===== src/rtl/calc_pkg.sv =====
// Shared constants and types for the calculator front-end.
package calc_pkg;

    localparam int unsigned OPERAND_W = 4;

    typedef enum logic [1:0] {
        WAIT_OP1 = 2'd0,
        WAIT_OP2 = 2'd1,
        DONE     = 2'd2
    } entry_state_t;

endpackage


===== src/rtl/button_conditioner.sv =====
// Raw button to single press pulse: 2-FF synchroniser, debounce counter, rising-edge detect.
module button_conditioner #(
    parameter int unsigned DEBOUNCE_CYCLES = 250000
) (
    input  logic clk,
    input  logic rst_n,
    input  logic raw,
    output logic press_pulse
);

    localparam int unsigned CNT_W = (DEBOUNCE_CYCLES > 1) ? $clog2(DEBOUNCE_CYCLES) : 1;
    localparam logic [CNT_W-1:0] CNT_LAST = CNT_W'(DEBOUNCE_CYCLES - 1);

    logic             sync1_q;
    logic             sync2_q;
    logic             level_q, level_d;
    logic             pulse_q, pulse_d;
    logic [CNT_W-1:0] cnt_q, cnt_d;

    // Accept a new level after DEBOUNCE_CYCLES consecutive differing samples; pulse on accepted rise.
    always_comb begin
        level_d = level_q;
        cnt_d   = '0;
        pulse_d = 1'b0;
        if (sync2_q != level_q) begin
            if (cnt_q == CNT_LAST) begin
                level_d = sync2_q;
                pulse_d = sync2_q;
            end else begin
                cnt_d = cnt_q + CNT_W'(1);
            end
        end
    end

    always_ff @(posedge clk or negedge rst_n) begin
        if (!rst_n) begin
            sync1_q <= 1'b0;
            sync2_q <= 1'b0;
            level_q <= 1'b0;
            pulse_q <= 1'b0;
            cnt_q   <= '0;
        end else begin
            sync1_q <= raw;
            sync2_q <= sync1_q;
            level_q <= level_d;
            pulse_q <= pulse_d;
            cnt_q   <= cnt_d;
        end
    end

    assign press_pulse = pulse_q;

endmodule


===== src/rtl/input_handler.sv =====
// Calculator front-end: conditions board inputs and captures two operands in sequence.
module input_handler
    import calc_pkg::*;
#(
    parameter int unsigned OPERAND_W       = calc_pkg::OPERAND_W,
    parameter int unsigned DEBOUNCE_CYCLES = 250000
) (
    input  logic                 clk,
    input  logic                 rst_n,
    input  logic [OPERAND_W-1:0] sw,
    input  logic                 sw4,
    input  logic                 BTNL,
    input  logic                 BTNU,
    output logic [OPERAND_W-1:0] operand1,
    output logic [OPERAND_W-1:0] operand2,
    output logic                 confirmed_operand1,
    output logic                 confirmed_operand2,
    output logic                 reset
);

    logic [OPERAND_W-1:0] sw_meta_q, sw_sync_q;
    logic                 sw4_meta_q, sw4_sync_q;
    logic                 clear_pulse;
    logic                 confirm_pulse;

    entry_state_t         state_q, state_d;
    logic [OPERAND_W-1:0] op1_q, op1_d;
    logic [OPERAND_W-1:0] op2_q, op2_d;
    logic                 conf1_q, conf1_d;
    logic                 conf2_q, conf2_d;
    logic                 reset_q, reset_d;

    button_conditioner #(
        .DEBOUNCE_CYCLES(DEBOUNCE_CYCLES)
    ) u_clear (
        .clk        (clk),
        .rst_n      (rst_n),
        .raw        (BTNL),
        .press_pulse(clear_pulse)
    );

    button_conditioner #(
        .DEBOUNCE_CYCLES(DEBOUNCE_CYCLES)
    ) u_confirm (
        .clk        (clk),
        .rst_n      (rst_n),
        .raw        (BTNU),
        .press_pulse(confirm_pulse)
    );

    always_ff @(posedge clk or negedge rst_n) begin
        if (!rst_n) begin
            sw_meta_q  <= '0;
            sw_sync_q  <= '0;
            sw4_meta_q <= 1'b0;
            sw4_sync_q <= 1'b0;
        end else begin
            sw_meta_q  <= sw;
            sw_sync_q  <= sw_meta_q;
            sw4_meta_q <= sw4;
            sw4_sync_q <= sw4_meta_q;
        end
    end

    // Clear has priority over confirm; the lock switch masks confirm in every state.
    always_comb begin
        state_d = state_q;
        op1_d   = op1_q;
        op2_d   = op2_q;
        conf1_d = conf1_q;
        conf2_d = conf2_q;
        reset_d = 1'b0;
        if (clear_pulse) begin
            state_d = WAIT_OP1;
            op1_d   = '0;
            op2_d   = '0;
            conf1_d = 1'b0;
            conf2_d = 1'b0;
            reset_d = 1'b1;
        end else if (confirm_pulse && !sw4_sync_q) begin
            case (state_q)
                WAIT_OP1: begin
                    op1_d   = sw_sync_q;
                    conf1_d = 1'b1;
                    state_d = WAIT_OP2;
                end
                WAIT_OP2: begin
                    op2_d   = sw_sync_q;
                    conf2_d = 1'b1;
                    state_d = DONE;
                end
                default: begin
                    state_d = state_q;
                end
            endcase
        end
    end

    always_ff @(posedge clk or negedge rst_n) begin
        if (!rst_n) begin
            state_q <= WAIT_OP1;
            op1_q   <= '0;
            op2_q   <= '0;
            conf1_q <= 1'b0;
            conf2_q <= 1'b0;
            reset_q <= 1'b0;
        end else begin
            state_q <= state_d;
            op1_q   <= op1_d;
            op2_q   <= op2_d;
            conf1_q <= conf1_d;
            conf2_q <= conf2_d;
            reset_q <= reset_d;
        end
    end

    assign operand1           = op1_q;
    assign operand2           = op2_q;
    assign confirmed_operand1 = conf1_q;
    assign confirmed_operand2 = conf2_q;
    assign reset              = reset_q;

endmodule


===== config.mk =====
export PLATFORM = ihp-sg13g2
export DESIGN_NAME = input_handler
export DESIGN_NICKNAME = d
export VERILOG_FILES = /design/src/rtl/calc_pkg.sv /design/src/rtl/button_conditioner.sv /design/src/rtl/input_handler.sv
export SDC_FILE = /design/constraint.sdc
export NUM_CORES = 1
export LEC_CHECK = 0
export BUFFER_PORTS_ARGS = -buffer_cell sg13g2_buf_4
export CAP_MARGIN = 20
export CORE_MARGIN = 20
export CORE_UTILIZATION = 30
export DETAILED_ROUTE_END_ITERATION = 8
export SYNTH_ARGS = -nofsm -noshare
export SYNTH_HDL_FRONTEND = slang
export SYNTH_SLANG_ARGS = --single-unit

===== constraint.sdc =====
create_clock -name clk -period 1.2 [get_ports clk]
set_input_delay 0.06 -clock clk [delete_from_list [all_inputs] [get_ports clk]]
set_output_delay 0.06 -clock clk [all_outputs]
set_load 0.02 [all_outputs]

==> results.sh <==
export IMPL_outcome="finished with violations"
export IMPL_violations="fanout limit"
export IMPL_synth_seq_cells=67
export IMPL_vias_per_cell=5.91
export IMPL_path_max_fanout=8
export IMPL_synth_top_cell_area_share_pct=60.6
export IMPL_arrival_ns=1.31
export IMPL_crit_path_start_kind="flop"
export IMPL_reg2reg_depth=4
export IMPL_layout_common_cells="67 x dfrbpq_1, 36 x nor2_1, 34 x buf_1, 30 x inv_1, 20 x buf_4"
export IMPL_taps=0
export IMPL_final_common_cell="dfrbpq_1"
export IMPL_tritoncts="done"
export IMPL_dieArea_sq_um=30400
export IMPL_top_layer="Metal4"
export IMPL_drtPass1Iterations=4
export IMPL_gr_total_overflow=0
export IMPL_ant_nets=0
export IMPL_grt_pass1_wl_microns=13600
export IMPL_fmax_mhz=883
export IMPL_synth_seq_area_share_pct=60.6
export IMPL_hpwl_microns=5680
export IMPL_portBuffers=19
export IMPL_syn2layout_area_growth_pct=20.2
export IMPL_grt_start_max_net_pins=17
export IMPL_netlist_instances=277
export IMPL_start_util_pct=31.5
export IMPL_die_y_microns=174
export IMPL_skew_ns=0.00348
export IMPL_clock_tree_root_cell="buf_4"
export IMPL_relSlewSlack_pct=90.7
export IMPL_grt_use_total_pct=3.80
export IMPL_core_area_sq_um=17200
export IMPL_setup_violations_final=0
export IMPL_p_total_mw=4.81
export IMPL_drive_above_1_share_pct=12.4
export IMPL_synth_distinct_cells=26
export IMPL_drc_errors=0
export IMPL_fanout_violations=1
export IMPL_tightest_slew_ns=0.234
export IMPL_htree_levels=4
export IMPL_power_density_nw_per_um2=740
export IMPL_ir_worst_vdd_uv=16400
export IMPL_end_kind="flop"
export IMPL_path_clk_slew_ns=0.03
export IMPL_grt_pass1_vias=2332
export IMPL_period_minus_slack_ns=1.13
export IMPL_die_x_microns=174
export IMPL_wl_per_cell_microns=21.9
export IMPL_hold_class="in -> async"
export IMPL_slew_violations=0
export IMPL_clk_insertion_delay_late_ns=0.32
export IMPL_instances_no_fill=364
export IMPL_setup_tns_ns=0
export IMPL_period_share_pct=94.4
export IMPL_netlist_area_sq_um=5410
export IMPL_yosys_top_cells_area="dfrbpq_1 61%, nor2_1 4.8%, xnor2_1 4.8%, xor2_1 2.9%, nand3_1 2.8%"
export IMPL_nets=362
export IMPL_antenna_found_initial=0
export IMPL_cts_path_max_buffers=2
export IMPL_critPathRequiredTime_ns=1.38
export IMPL_num_rows=34
export IMPL_metal4_length_microns=153
export IMPL_num_antenna_cells=0
export IMPL_yosys_warnings=1
export IMPL_clock_sinks=67
export IMPL_dpl_cell_count=325
export IMPL_route_vias_total=2150
export IMPL_drt_iter0_drc=50
export IMPL_ios=20
export IMPL_cts_buffers=17
export IMPL_postPlaceCellArea_sq_um=5910
export IMPL_synth_area_leader_cell="dfrbpq_1"
export IMPL_hold_worst_slack_ns=0.0437
export IMPL_p_leak_nw=705
export IMPL_routed_wl_microns=7980
export IMPL_avgSynthCellArea_sq_um=19.5
export IMPL_cap_violations=0
export IMPL_route_metal3_wl_microns=3470
export IMPL_drt_metal2_wl_microns=4360
export IMPL_hold_violations=0
export IMPL_postLayoutCellArea_sq_um=6510
export IMPL_critical_path_class="reg -> reg"
export IMPL_syn_nets=286
export IMPL_place_gp_congestion=0.465
## state kept, by name, summed over array words and instances (netlist names)
signal and flops:
confirmed_operand2 1, reset 1, u_confirm.sync2_q 1, u_clear.sync2_q 1, state_q 2, confirmed_operand1 1
u_confirm.press_pulse 1, operand1 4, u_confirm.cnt_q 18, sw4_sync_q 1, u_clear.cnt_q 18, sw4_meta_q 1
sw_meta_q 4, u_clear.press_pulse 1, u_confirm.level_q 1, u_clear.sync1_q 1, u_clear.level_q 1, operand2 4
sw_sync_q 4, u_confirm.sync1_q 1
## final timing paths
kind	from	end	slack (ns)
min reg2reg	sw_meta_q[0]	sw_sync_q[0]	0.19
max	u_confirm.cnt_q[6]	u_confirm.cnt_q[17]	0.07
min	rst_n	u_clear.sync2_q	0.04
min in group clk	sw_meta_q[0]	sw_sync_q[0]	0.19
max reg2reg	u_confirm.cnt_q[6]	u_confirm.cnt_q[17]	0.07
max in group asynchronous	rst_n	u_confirm.cnt_q[15]	0.85
## cell families after synthesis
group           Yosys count  synth area share [%]
simple gates            127                  22.4
flops                    67                  60.6
compound gates           20                  3.49
buf+inv                  26                  3.08
mux                       8                  2.68
xor+xnor                 29                  7.77
## what timing repair did
action	in CTS	in global routing
resized for setup	0	0
hold buffers	7	0
hold endpoints to repair	7	0
setup buffers	0	2
endpoints found under the setup margin	0	7
## stage by stage
stage               utilization, %  setup slack (ns)
floorplan                        -            0.0403
global placement              34.4            0.0816
detailed placement            34.4            0.0605
CTS                           37.7            0.0316
global route                  37.8           -0.0255
finish                        37.8            0.0669
## routing by layer
layer	vias to the layer above	track usage [%]
Metal5	-	0
Metal4	0	0
Metal3	32	6.37
Metal1	1180	-
Metal2	938	9.16
## final cells by class
class | count | area (sq um)
repair buffers | 66 | 706
multi-input cells | 184 | 1970
clock inverters | 13 | 70.8
inverters | 17 | 92.5
flip-flops and latches | 67 | 3280
clock buffers | 17 | 392
fillers | 1063 | 10700
## Yosys cell counts, drive strengths merged
cell / count
xor2: 11
xnor2: 18
nor2b: 6
nor4: 14
o21ai: 5
a21o: 2
a21oi: 13
nand2: 10
nand2b: 4
nand3b: 1
or3: 4
nand4: 14
nor3: 9
buf: 9
nor2: 36
or4: 3
and2: 4
inv: 17
and3: 2
and4: 3
dfrbpq: 67
nand3: 17
mux2: 8
## critical path: stages (launching register included)
cell and delay, ns:
dfrbpq_1 0.26, nand3_1 0.13, nor4_2 0.24, mux2_1 0.21, nor4_1 0.14
## where the power goes
group / internal, mW / switching, mW / total, mW
Clock: 1.03 / 0.617 / 1.65
Sequential: 3.04 / 0.0135 / 3.06
Combinational: 0.0468 / 0.0584 / 0.105
Total: 4.13 / 0.689 / 4.81
Power figures use the tool's default switching activity.
